**src/rtl/spike_event_scheduler.sv**
```systemverilog
// Purpose: in-order FIFO of timestamped address events; pulses input_spike[addr] when sys_time reaches the event time, late events dropped and counted.
// Latency: 2 cycles from the head becoming due to its pulse; equal-time events pulse on consecutive cycles.
// Backpressure: ev_ready drops only while the registered fifo_level equals FIFO_DEPTH.
// Option: define SPIKE_SCHED_LATE_FIRE_EN to fire late events immediately (still counted) instead of dropping them.
module spike_event_scheduler #(
    parameter int NUM_SYN    = 8,
    parameter int ADDR_W     = 3,
    parameter int TS_W       = 16,
    parameter int FIFO_DEPTH = 8
) (
    input  logic                        clk,
    input  logic                        reset,
    input  logic                        tick,
    input  logic                        ev_valid,
    output logic                        ev_ready,
    input  logic [ADDR_W-1:0]           ev_addr,
    input  logic [TS_W-1:0]             ev_time,
    output logic [TS_W-1:0]             sys_time,
    output logic [NUM_SYN-1:0]          input_spike,
    output logic [$clog2(FIFO_DEPTH):0] fifo_level,
    output logic [7:0]                  late_count
);
    localparam int IDX_W = $clog2(FIFO_DEPTH);
    localparam int PTR_W = IDX_W + 1;
`ifdef SPIKE_SCHED_LATE_FIRE_EN
    localparam bit LATE_FIRE = 1'b1;
`else
    localparam bit LATE_FIRE = 1'b0;
`endif

    typedef struct packed {
        logic [ADDR_W-1:0] addr;
        logic [TS_W-1:0]   ts;
    } ev_t;

    typedef enum logic [1:0] {
        S_EMPTY   = 2'd0,
        S_WAIT    = 2'd1,
        S_RELEASE = 2'd2
    } state_t;

    state_t             state_q, state_d;
    ev_t                mem_q [FIFO_DEPTH];
    ev_t                mem_d [FIFO_DEPTH];
    logic [PTR_W-1:0]   wr_ptr_q, wr_ptr_d, rd_ptr_q, rd_ptr_d;
    logic [PTR_W-1:0]   level_q, level_d, nxt_ptr;
    logic [TS_W-1:0]    sys_time_q, sys_time_d;
    logic [NUM_SYN-1:0] spike_q, spike_d, head_onehot;
    logic [7:0]         late_cnt_q, late_cnt_d;
    logic               rel_late_q, rel_late_d;

    ev_t                head;
    logic [TS_W-1:0]    nxt_ts, head_diff, nxt_diff;
    logic               head_due, head_late, nxt_due, nxt_late, nxt_same;
    logic               has_next, chain;
    logic               push, pop, fire, late_inc;

    assign ev_ready    = (level_q != PTR_W'(FIFO_DEPTH));
    assign push        = ev_valid && ev_ready;
    assign sys_time    = sys_time_q;
    assign input_spike = spike_q;
    assign fifo_level  = level_q;
    assign late_count  = late_cnt_q;

    // Classify the head and the entry behind it against the pre-tick network time.
    always_comb begin
        nxt_ptr     = rd_ptr_q + PTR_W'(1);
        head        = mem_q[rd_ptr_q[IDX_W-1:0]];
        nxt_ts      = mem_q[nxt_ptr[IDX_W-1:0]].ts;
        head_diff   = head.ts - sys_time_q;
        nxt_diff    = nxt_ts - sys_time_q;
        head_due    = (head_diff == '0);
        head_late   = head_diff[TS_W-1];
        nxt_due     = (nxt_diff == '0);
        nxt_late    = nxt_diff[TS_W-1];
        // An entry sharing the head's time inherits its verdict, so a burst
        // keeps firing even if a tick lands in the middle of it.
        nxt_same    = (nxt_ts == head.ts);
        has_next    = (level_q >= PTR_W'(2));
        chain       = has_next && (nxt_same || nxt_due || nxt_late);
        head_onehot = '0;
        for (int i = 0; i < NUM_SYN; i++) begin
            if (head.addr == ADDR_W'(i)) head_onehot[i] = 1'b1;
        end
    end

    // FSM state register.
    always_ff @(posedge clk or negedge reset) begin
        if (!reset) state_q <= S_EMPTY;
        else        state_q <= state_d;
    end

    // FSM next state: stay in RELEASE while the following entry is also ready to go.
    always_comb begin
        state_d = state_q;
        case (state_q)
            S_EMPTY:   if (push) state_d = S_WAIT;
            S_WAIT:    if (head_due || head_late) state_d = S_RELEASE;
            S_RELEASE: begin
                if (chain)                                 state_d = S_RELEASE;
                else if (level_q == PTR_W'(1) && !push)    state_d = S_EMPTY;
                else                                       state_d = S_WAIT;
            end
            default:   state_d = S_EMPTY;
        endcase
    end

    // FSM outputs: pop in RELEASE, decide pulse or late drop from the latched verdict.
    always_comb begin
        pop        = 1'b0;
        fire       = 1'b0;
        late_inc   = 1'b0;
        rel_late_d = rel_late_q;
        case (state_q)
            S_WAIT:    rel_late_d = head_late;
            S_RELEASE: begin
                pop        = 1'b1;
                // Out-of-range addresses have an empty one-hot: no pulse, not counted.
                fire       = (|head_onehot) && (!rel_late_q || LATE_FIRE);
                late_inc   = rel_late_q && (|head_onehot);
                rel_late_d = nxt_same ? rel_late_q : nxt_late;
            end
            default:   ;
        endcase
        spike_d = fire ? head_onehot : '0;
    end

    // Datapath next values: FIFO pointers/level/storage, network time, late counter.
    always_comb begin
        mem_d    = mem_q;
        wr_ptr_d = wr_ptr_q;
        rd_ptr_d = rd_ptr_q;
        level_d  = level_q;
        if (push) begin
            mem_d[wr_ptr_q[IDX_W-1:0]] = '{addr: ev_addr, ts: ev_time};
            wr_ptr_d = wr_ptr_q + PTR_W'(1);
        end
        if (pop) rd_ptr_d = rd_ptr_q + PTR_W'(1);
        if (push && !pop)      level_d = level_q + PTR_W'(1);
        else if (pop && !push) level_d = level_q - PTR_W'(1);
        sys_time_d = tick ? sys_time_q + TS_W'(1) : sys_time_q;
        late_cnt_d = (late_inc && late_cnt_q != 8'hFF) ? late_cnt_q + 8'd1 : late_cnt_q;
    end

    // Datapath registers; reset discards every buffered event.
    always_ff @(posedge clk or negedge reset) begin
        if (!reset) begin
            for (int i = 0; i < FIFO_DEPTH; i++) mem_q[i] <= '0;
            wr_ptr_q   <= '0;
            rd_ptr_q   <= '0;
            level_q    <= '0;
            sys_time_q <= '0;
            spike_q    <= '0;
            late_cnt_q <= '0;
            rel_late_q <= 1'b0;
        end else begin
            mem_q      <= mem_d;
            wr_ptr_q   <= wr_ptr_d;
            rd_ptr_q   <= rd_ptr_d;
            level_q    <= level_d;
            sys_time_q <= sys_time_d;
            spike_q    <= spike_d;
            late_cnt_q <= late_cnt_d;
            rel_late_q <= rel_late_d;
        end
    end
endmodule
```
**config.mk**
```make
export PLATFORM = ihp-sg13g2
export DESIGN_NAME = spike_event_scheduler
export DESIGN_NICKNAME = d
export VERILOG_FILES = /design/src/rtl/spike_event_scheduler.sv
export SDC_FILE = /design/constraint.sdc
export NUM_CORES = 1
export LEC_CHECK = 0
export ABC_AREA = 1
export BUFFER_PORTS_ARGS = -buffer_cell sg13g2_buf_2
export CAP_MARGIN = 30
export CORE_MARGIN = 17
export CORE_UTILIZATION = 55
export CTS_CLUSTER_DIAMETER = 80
export DETAILED_ROUTE_END_ITERATION = 7
export HOLD_SLACK_MARGIN = 0.05
export PLACE_DENSITY = 0.74
export SLEW_MARGIN = 20
export SYNTH_ARGS = -nofsm -noshare
export SYNTH_HDL_FRONTEND = slang
export SYNTH_SLANG_ARGS = --single-unit
```
**constraint.sdc**
```tcl
create_clock -name clk -period 2.49 [get_ports clk]
set_input_delay 0.249 -clock clk [delete_from_list [all_inputs] [get_ports clk]]
set_output_delay 0.249 -clock clk [all_outputs]
set_load 0.01 [all_outputs]
```
# Word level (Yosys, flattened, before mapping)

Index checks and enable logic that the tools add are counted.

Word-level logic and storage cells: 110
Flip-flop bits (word level): 199
Input bits: 23

Equality and inequality tests: 16
Muxes and demuxes: 30
Reductions and logical operators: 24
Bitwise operators: 3
Add/sub/neg operators: 8
Magnitude comparators: 5

Operators by type and width:

| operator                | count |
|---|---|
| $bwmux W152             | 1 |
| $bmux W19 S3            | 2 |
| $demux W19 S3           | 1 |
| $mux W19                | 3 |
| $logic_not A16 Y1       | 2 |
| $mux W16                | 2 |
| $sub A16 B16 Y16        | 2 |
| $add A16 B1 Y16 const B | 1 |
| $eq A16 B16 Y1          | 1 |
| $mux W1                 | 13 |
| $add A4 B1 Y4 const B   | 3 |
| $eq A3 B3 Y1 const B    | 4 |
| $ge A4 B4 Y1 const B    | 3 |
| $not A3 Y4              | 3 |
| $logic_and A1 B1 Y1     | 9 |
| $add A8 B1 Y8 const B   | 1 |
| $mux W4                 | 2 |
| $mux W8                 | 1 |
| $ne A8 B8 Y1 const B    | 1 |
| $reduce_or A8 Y1        | 1 |
| $eq A3 B2 Y1 const B    | 2 |
| $mux W2                 | 3 |
| $ne A2 B2 Y1 const B    | 3 |
| $pmux W2 S3             | 1 |
| 15 further kinds        | 21 |

# Longest topological paths before layout

Gate-level depths: netlist of run 1.

Word-level depth: 12
Mapped depth: 30
Gate-level depth less buffers: 29

# Worst setup path after synthesis of run 1

No wires, ideal clock.

Kind: register -> register
Start: register rd_ptr_q[1]
End: register state_q[0]
Path buffers: 3
Stages on the path, launching flop included: 26
Library setup time: 0.120 ns
Arrival: 2.004 ns
Clock period less this slack: 2.124 ns
Slack: 0.366 ns
Path through: dfrbpq_1 buf_16 nor2_2 buf_8 buf_16 a22oi_1 nand3_1 o21ai_1 nor2_2 nor2b_2 nand2_2 nand2_2 nand3_1 nand2_2 nand3_1 nand2_2 nand3_1 nand2_2 nand3_1 nand2_2 nand3_1 nand2_2 nand2_2 nand2_2 nand2_2 a21oi_2

Cells in the longest elaborated chain, start to end: 12

Ends and longest elaborated chain:

| what                                         | line | RTL |
|---|---|---|
| start, declared                              | 45   | `logic [PTR_W-1:0] wr_ptr_q, wr_ptr_d, rd_ptr_q, rd_ptr_d;` |
| start signal, assigned                       | 159  | `rd_ptr_q <= rd_ptr_d;` |
| $add A4 B1 Y4                                | n/a  |  |
| $not A3 Y4 (not written as such)             | 69   | `nxt_ts = mem_q[nxt_ptr[IDX_W-1:0]].ts;` |
| $bmux W19 S3                                 | 69   |  |
| $mux W16 (not written as such) (2 in series) | 69   |  |
| $sub A16 B16 Y16                             | 71   | `nxt_diff = nxt_ts - sys_time_q;` |
| $logic_not A16 Y1                            | 74   | `nxt_due = (nxt_diff == '0);` |
| $logic_or A1 B1 Y1 (2 in series)             | 80   | `chain = has_next && (nxt_same \|\| nxt_due \|\| nxt_late);` |
| $logic_and A1 B1 Y1                          | 80   |  |
| $mux W2                                      | 100  | `if (chain) state_d = S_RELEASE;` |
| $pmux W2 S3                                  | 96   | `case (state_q)` |
| end signal, assigned                         | 90   | `else state_q <= state_d;` |
| end, declared                                | 42   | `state_t state_q, state_d;` |

Parallel ways exist; a longest one is shown, timed or not. The select of a mux whose other input is x is not followed.
A chain may end at the register's enable or synchronous reset.

# Worst setup path after layout of run 1

Start: register rd_ptr_q[0]
End: register state_q[0]

Same word-level chain as after synthesis.

==> results.sh, run 1 <==
export IMPL_status="finished with violations"
export IMPL_violations="max-fanout violations"
export IMPL_ios=60
export IMPL_core_area_um2=35200
export IMPL_netlist_cell_type_count=32
export IMPL_grt_max_degree=17
export IMPL_drt_metal2_wl_um=20200
export IMPL_cts_tree="built"
export IMPL_hold_viol=0
export IMPL_endpoint_kind="flop"
export IMPL_rr_worst_depth=23
export IMPL_finalCritPeriodShare_pct=95.2
export IMPL_fin_worst_skew_ns=0.00426
export IMPL_ys_seq_elements=197
export IMPL_avgSynthCellArea_um2=15.0
export IMPL_cp_top_family="buffers and inverters"
export IMPL_cp_num_buf_inv=11
export IMPL_startpoint_type="flop"
export IMPL_wl_per_cell_um=26.4
export IMPL_p_leak_nw=941
export IMPL_netlist_top_cells_area="dfrbpq_1 (48%), nand2_1 (7.9%), a21oi_1 (7.5%)"
export IMPL_io_buffers=59
export IMPL_finalInstanceArea_um2=22500
export IMPL_hold_ws_ns=0.135
export IMPL_grt_overflow=0
export IMPL_vdd_drop_max_mv=10.4
export IMPL_areaGrowthSynthToFinish_pct=12.7
export IMPL_ys_seq_area_share_pct=48.3
export IMPL_chipWidth_um=225
export IMPL_internal_power_mw=10.8
export IMPL_drv_fanout=1
export IMPL_cp_common_cell="buf_1"
export IMPL_netlist_instances=1335
export IMPL_drive_gt1_share_pct=13.9
export IMPL_path_max_fanout=8
export IMPL_cp_data_required_time_ns=2.75
export IMPL_crit_path_cell_trace="nor2_2 -> buf_2 -> buf_2 -> buf_2 -> a22oi_1 -> nand3_1 -> o21ai_1 -> buf_1 -> buf_1 -> buf_1 -> buf_1 -> buf_1 -> buf_1 -> buf_1 -> xnor2_1 -> nand4_1 -> nor4_1 -> buf_1 -> a21oi_2 -> nand2_2 -> nand2_2 -> nand2_2 -> a21oi_2"
export IMPL_p_clk_share_pct=17.5
export IMPL_clk_pin_slew_ns=0.03
export IMPL_die_area_um2=50400
export IMPL_max_cap_violations=0
export IMPL_first_pass_iters=5
export IMPL_cts_sinks=197
export IMPL_cts_root_buf="buf_8"
export IMPL_avgViaCountPerCell=6.48
export IMPL_grt_usage_pct=10.6
export IMPL_tightestPinTransition_ns=0.660
export IMPL_seqPwrFrac_pct=42.0
export IMPL_cpPeakStageDelay_ns=0.25
export IMPL_final_util_pct=63.9
export IMPL_gp_congestion=0.510
export IMPL_fp_dieH_um=225
export IMPL_diodes=0
export IMPL_yosysWarnings=1
export IMPL_setup_viol=0
export IMPL_top_layer="Metal5"
export IMPL_slew_headroom_pct=73.7
export IMPL_drt_iter0_markers=557
export IMPL_criticalPathCategory="flop to flop"
export IMPL_drc=0
export IMPL_htree_levels=5
export IMPL_slowest_stage="dfrbpq_2"
export IMPL_synth_area_um2=20000
export IMPL_finalCriticalPeriod_ns=2.37
export IMPL_route_metal3_wl_um=18400
export IMPL_grt_pass1_vias=9949
export IMPL_route_metal4_wl_um=2050
export IMPL_synth_top_area_share_pct=48.3
export IMPL_rows=49
export IMPL_ant_nets=0
export IMPL_place_hpwl_um=30700
export IMPL_drt_wl_total_um=40700
export IMPL_start_util_pct=56.7
export IMPL_vias=10000
export IMPL_clk_latency_ns=0.38
export IMPL_cts_buffers=49
export IMPL_p_switching_mw=5.79
export IMPL_postLayoutSetupSlackWorst_ns=0.120
export IMPL_p_sw_share_pct=35.0
export IMPL_pwr_density_cell_nw_per_um2=736
export IMPL_cp_depth=23
export IMPL_fin_nets=1564
export IMPL_num_tap_cells=0
export IMPL_worst_ep_arrival_time_ns=2.63
export IMPL_clockBufferDepth=3
export IMPL_syn_nets=1358
export IMPL_post_place_ws_ns=0.0112
export IMPL_hold_path_cell_count=3
export IMPL_synth_largest_area_cell="dfrbpq_1"
export IMPL_maxSlewViolCount=0
export IMPL_grt_pass1_wl_um=64000
export IMPL_hp_class="input pin to flop"
export IMPL_dpl_cell_area_um2=20600
export IMPL_fmax_ghz=0.422
export IMPL_comb_power_share_pct=40.5
export IMPL_antenna_found_initial=0
## area by class of cell
type | instances | area, um^2
fillers | 1763 | 12700
flip-flops and latches | 197 | 9650
multi-input cells | 989 | 8900
repair buffers | 232 | 2010
clock buffers | 49 | 1500
inverters | 72 | 410
clock inverters | 5 | 27.2
## kinds of logic (layout without fill, tap and decap cells)
group,count (synthesis),count (layout),share of synthesized area [%]
AO/OA/AOI/OAI,315,315,15.4
XOR/XNOR,51,51,3.71
buffers and inverters,149,358,7.30
flip-flops,197,197,48.3
AND/OR/NAND/NOR,623,623,25.2
## routing by layer
metal   GRT usage (%)  up-vias
Metal5              0        -
Metal4          0.493        6
Metal3           17.3      347
Metal2           25.3     4595
Metal1              -     5061
## per-stage QoR
stage               cells  total power, mW  TNS (ns)
global route         1544             17.6    -0.203
finish               1544             16.6         0
detailed placement   1463             13.2         0
global placement     1463             13.0         0
CTS                  1520             16.1         0
floorplan            1335             11.7         0
## worst min-delay path, delay by kind of cell
| kind | cells | cell delay, ns |
|---|---|---|
| buffers and inverters | 1 | 0.06 |
| xor gates and xnor gates | 1 | 0.08 |
| and+or+nand+nor | 1 | 0.08 |
## registers in the layout (all words and copies together), names as in the netlist
| register | flops |
|---|---|
| sys_time | 16 |
| rel_late_q | 1 |
| wr_ptr_q | 3 |
| input_spike | 8 |
| state_q | 2 |
| mem_q | 152 |
| rd_ptr_q | 3 |
| fifo_level | 4 |
| late_count | 8 |
## final timing paths
check	slack (ns)	to	from
min	0.13	wr_ptr_q[0]	ev_valid
max	0.12	state_q[0]	rd_ptr_q[0]
max reg2reg	0.12	state_q[0]	rd_ptr_q[0]
max in group asynchronous	1.61	mem_q[4]	reset
min in group asynchronous	0.27	mem_q[126]	reset
min reg2reg	0.29	fifo_level[2]	fifo_level[2]
## timing repair
action                     4_1_cts  5_1_grt
setup buffers                    0       24
hold buffers                     3        0
hold endpoints to repair         3        0
resized for setup                0       38
setup endpoints to repair        0        4
## power by group through the flow
| stage | registers (mW) | logic, mW | clock network [mW] |
|---|---|---|---|
| floorplan | 6.70 | 5.04 | 0 |
| global placement | 6.94 | 6.06 | 0 |
| detailed placement | 6.96 | 6.21 | 0 |
| CTS | 6.94 | 6.26 | 2.91 |
| global route | 7.07 | 7.46 | 3.04 |
| finish | 6.95 | 6.70 | 2.90 |
## cell usage after synthesis
master and instances:
xnor2_1 40, buf_8 14, nand2b_1 10, inv_2 1
buf_4 14, nor4_1 1, and2_1 2, buf_16 4
inv_1 68, nand2_1 216, nand2b_2 2, buf_1 42
nor2_1 201, o21ai_1 57, and3_1 2, nand4_1 14
a221oi_1 13, buf_2 3, xor2_1 11, nand3_1 87
a21oi_2 2, inv_4 3, nand2_2 37, nor3_1 15
a21o_1 2, dfrbpq_1 197, nor2b_2 2, nor2_2 9
a22oi_1 76, a21oi_1 165, nand3b_1 1, nor2b_1 24
## cell usage in the layout (no fill, tap or decap), drive strengths merged
| cell | synthesis | final |
|---|---|---|
| nor4 | 1 | 1 |
| inv | 72 | 77 |
| nand4 | 14 | 14 |
| a221oi | 13 | 13 |
| dfrbpq | 197 | 197 |
| nor3 | 15 | 15 |
| and3 | 2 | 2 |
| and2 | 2 | 2 |
| a22oi | 76 | 76 |
| o21ai | 57 | 57 |
| buf | 77 | 278 |
| nand2 | 253 | 253 |
| dlygate4sd3 | 0 | 3 |
| nand3b | 1 | 1 |
| a21o | 2 | 2 |
| xnor2 | 40 | 40 |
| xor2 | 11 | 11 |
| nand2b | 12 | 12 |
| nor2 | 210 | 210 |
| nand3 | 87 | 87 |
| a21oi | 167 | 167 |
| nor2b | 26 | 26 |
Power figures use the tool's default switching activity.
==> run 2: changes to the inputs <==
--- a/config.mk
+++ b/config.mk
@@ -6,14 +6,15 @@
 export NUM_CORES = 1
 export LEC_CHECK = 0
 export ABC_AREA = 1
-export BUFFER_PORTS_ARGS = -buffer_cell sg13g2_buf_2
-export CAP_MARGIN = 30
+export CAP_MARGIN = 25
+export CORE_ASPECT_RATIO = 1.25
 export CORE_MARGIN = 17
 export CORE_UTILIZATION = 55
 export CTS_CLUSTER_DIAMETER = 80
 export DETAILED_ROUTE_END_ITERATION = 7
+export DONT_BUFFER_PORTS = 1
 export HOLD_SLACK_MARGIN = 0.05
-export PLACE_DENSITY = 0.74
+export PLACE_DENSITY = 0.72
 export SLEW_MARGIN = 20
 export SYNTH_ARGS = -nofsm -noshare
 export SYNTH_HDL_FRONTEND = slang
==> results.sh, run 2 (same netlist as run 1, synthesis figures left out) <==
export IMPL_status="finished with violations"
export IMPL_violations="max-fanout violations"
export IMPL_final_cell_mix="nand2_1 (207), nor2_1 (196), dfrbpq_1 (195)"
export IMPL_ios=60
export IMPL_num_tap_cells=0
export IMPL_start_util_pct=56.5
export IMPL_slowest_stage="dfrbpq_2"
export IMPL_maxSlewViolCount=0
export IMPL_grt_usage_pct=10.6
export IMPL_cts_sinks=197
export IMPL_areaGrowthSynthToFinish_pct=9.65
export IMPL_core_area_um2=35300
export IMPL_ant_nets=0
export IMPL_clockBufferDepth=3
export IMPL_max_cap_violations=0
export IMPL_worst_ep_arrival_time_ns=2.70
export IMPL_rsz0062_at_grt="yes"
export IMPL_die_area_um2=50500
export IMPL_hold_viol=0
export IMPL_cp_data_required_time_ns=2.75
export IMPL_crit_path_cell_trace="buf_1 -> nor2_2 -> buf_4 -> buf_4 -> buf_2 -> buf_8 -> buf_2 -> buf_2 -> a22oi_1 -> nand3_1 -> o21ai_1 -> buf_2 -> nand2_1 -> nor2b_1 -> nand3_1 -> nand2_2 -> nand3_1 -> nand2_2 -> nand3_1 -> nand2_2 -> nand2_2 -> nand2_2 -> nand2_2 -> a21oi_2"
export IMPL_largest_register="mem_q"
export IMPL_grt_overflow=0
export IMPL_drt_wl_total_um=40200
export IMPL_cp_top_family="simple AND/OR/NAND/NOR gates"
export IMPL_io_buffers=0
export IMPL_gp_congestion=0.470
export IMPL_endpoint_kind="flop"
export IMPL_grt_max_degree=198
export IMPL_fin_nets=1476
export IMPL_place_hpwl_um=29300
export IMPL_first_pass_iters=5
export IMPL_cpPeakStageDelay_ns=0.22
export IMPL_vias=9883
export IMPL_wl_per_cell_um=27.6
export IMPL_dpl_cell_area_um2=19900
export IMPL_layout_commonest_cell="nand2_1"
export IMPL_clk_latency_ns=0.38
export IMPL_tightestPinTransition_ns=0.476
export IMPL_rows=55
export IMPL_cts_root_buf="buf_8"
export IMPL_drt_iter0_markers=816
export IMPL_startpoint_type="flop"
export IMPL_diodes=0
export IMPL_grt_pass1_vias=9505
export IMPL_drv_fanout=3
export IMPL_cp_common_cell="nand2_2"
export IMPL_htree_levels=5
export IMPL_grt_pass1_wl_um=62700
export IMPL_slew_headroom_pct=81.0
export IMPL_drc=0
export IMPL_cts_tree="built"
export IMPL_path_max_fanout=8
export IMPL_cts_buffers=49
export IMPL_avgViaCountPerCell=6.79
export IMPL_finalCritPeriodShare_pct=98.0
export IMPL_fillers=1789
export IMPL_finalCriticalPeriod_ns=2.44
export IMPL_tns_ns=0
export IMPL_hp_class="input pin to async pin"
export IMPL_fp_dieH_um=247
export IMPL_largest_register_ffs=152
export IMPL_fin_worst_skew_ns=0.0102
export IMPL_criticalPathCategory="flop to flop"
export IMPL_setup_viol=0
export IMPL_fmax_ghz=0.410
export IMPL_cp_num_buf_inv=8
export IMPL_chipWidth_um=204
export IMPL_antenna_found_initial=0
export IMPL_clk_pin_slew_ns=0.03
export IMPL_finalInstanceArea_um2=21900
export IMPL_drive_gt1_share_pct=11.3
[run 2: worst register-to-register path: cells and delay by family, from the launching register on]
family          cells  stage delay [ns]
buf+inv             8             0.91
compound gates      3             0.24
flops               1             0.22
simple gates       13             0.94
[run 2: final cells by class]
type                       instances  area (um^2)  share of cell area, %
sequential                       197         9650                   44.1
multi-input combinational        989         8940                   40.8
clock buffer                      49         1500                   6.87
timing repair buffer             144         1360                   6.22
inverter                          72          412                   1.88
clock inverter                     5         27.2                  0.124
[run 2: final timing paths]
kind | cells past startpoint | to | slack (ns) | startpoint
max reg2reg | 24 | state_q[0] | 0.05 | rd_ptr_q[0]
max | 24 | state_q[0] | 0.05 | rd_ptr_q[0]
max in group asynchronous | 1 | mem_q[146] | 1.80 | reset
min reg2reg | 2 | mem_q[18] | 0.29 | mem_q[18]
min | 0 | mem_q[31] | 0.01 | reset
min in group clk | 2 | mem_q[130] | 0.10 | ev_addr[0]
[run 2: through the flow]
step / hold slack, ns / util (%) / cells / setup slack (ns)
final: 0.0112 / 62.0 / 1456 / 0.0496
after global routing: 0.0902 / 62.0 / 1456 / -0.128
after CTS: 0.0619 / 60.9 / 1434 / 0.0282
after detailed placement: 0.282 / 56.4 / 1375 / -0.0877
after global placement: 0.279 / 56.3 / 1374 / 0.0569
after floorplan: 0.268 / - / 1335 / 0.366
[run 2: layer usage]
| metal | part of all wire, % | GRT usage (%) | wire length, um |
|---|---|---|---|
| Metal5 | 0.022 | 0 | 9 |
| Metal4 | 7.2 | 0.811 | 2880 |
| Metal3 | 41 | 15.4 | 16600 |
| Metal2 | 52 | 27.6 | 20700 |
[run 2: repair_timing]
item                       CTS  global route
resized for setup            3            37
setup endpoints to repair    3             5
setup buffers                1            19
hold buffers                 4             3
hold endpoints to repair     6             1
pin swaps                    3            20
Power of run 2 is not shown: default switching activity piles up to over one toggle a cycle in this logic, so the estimate is an artifact.
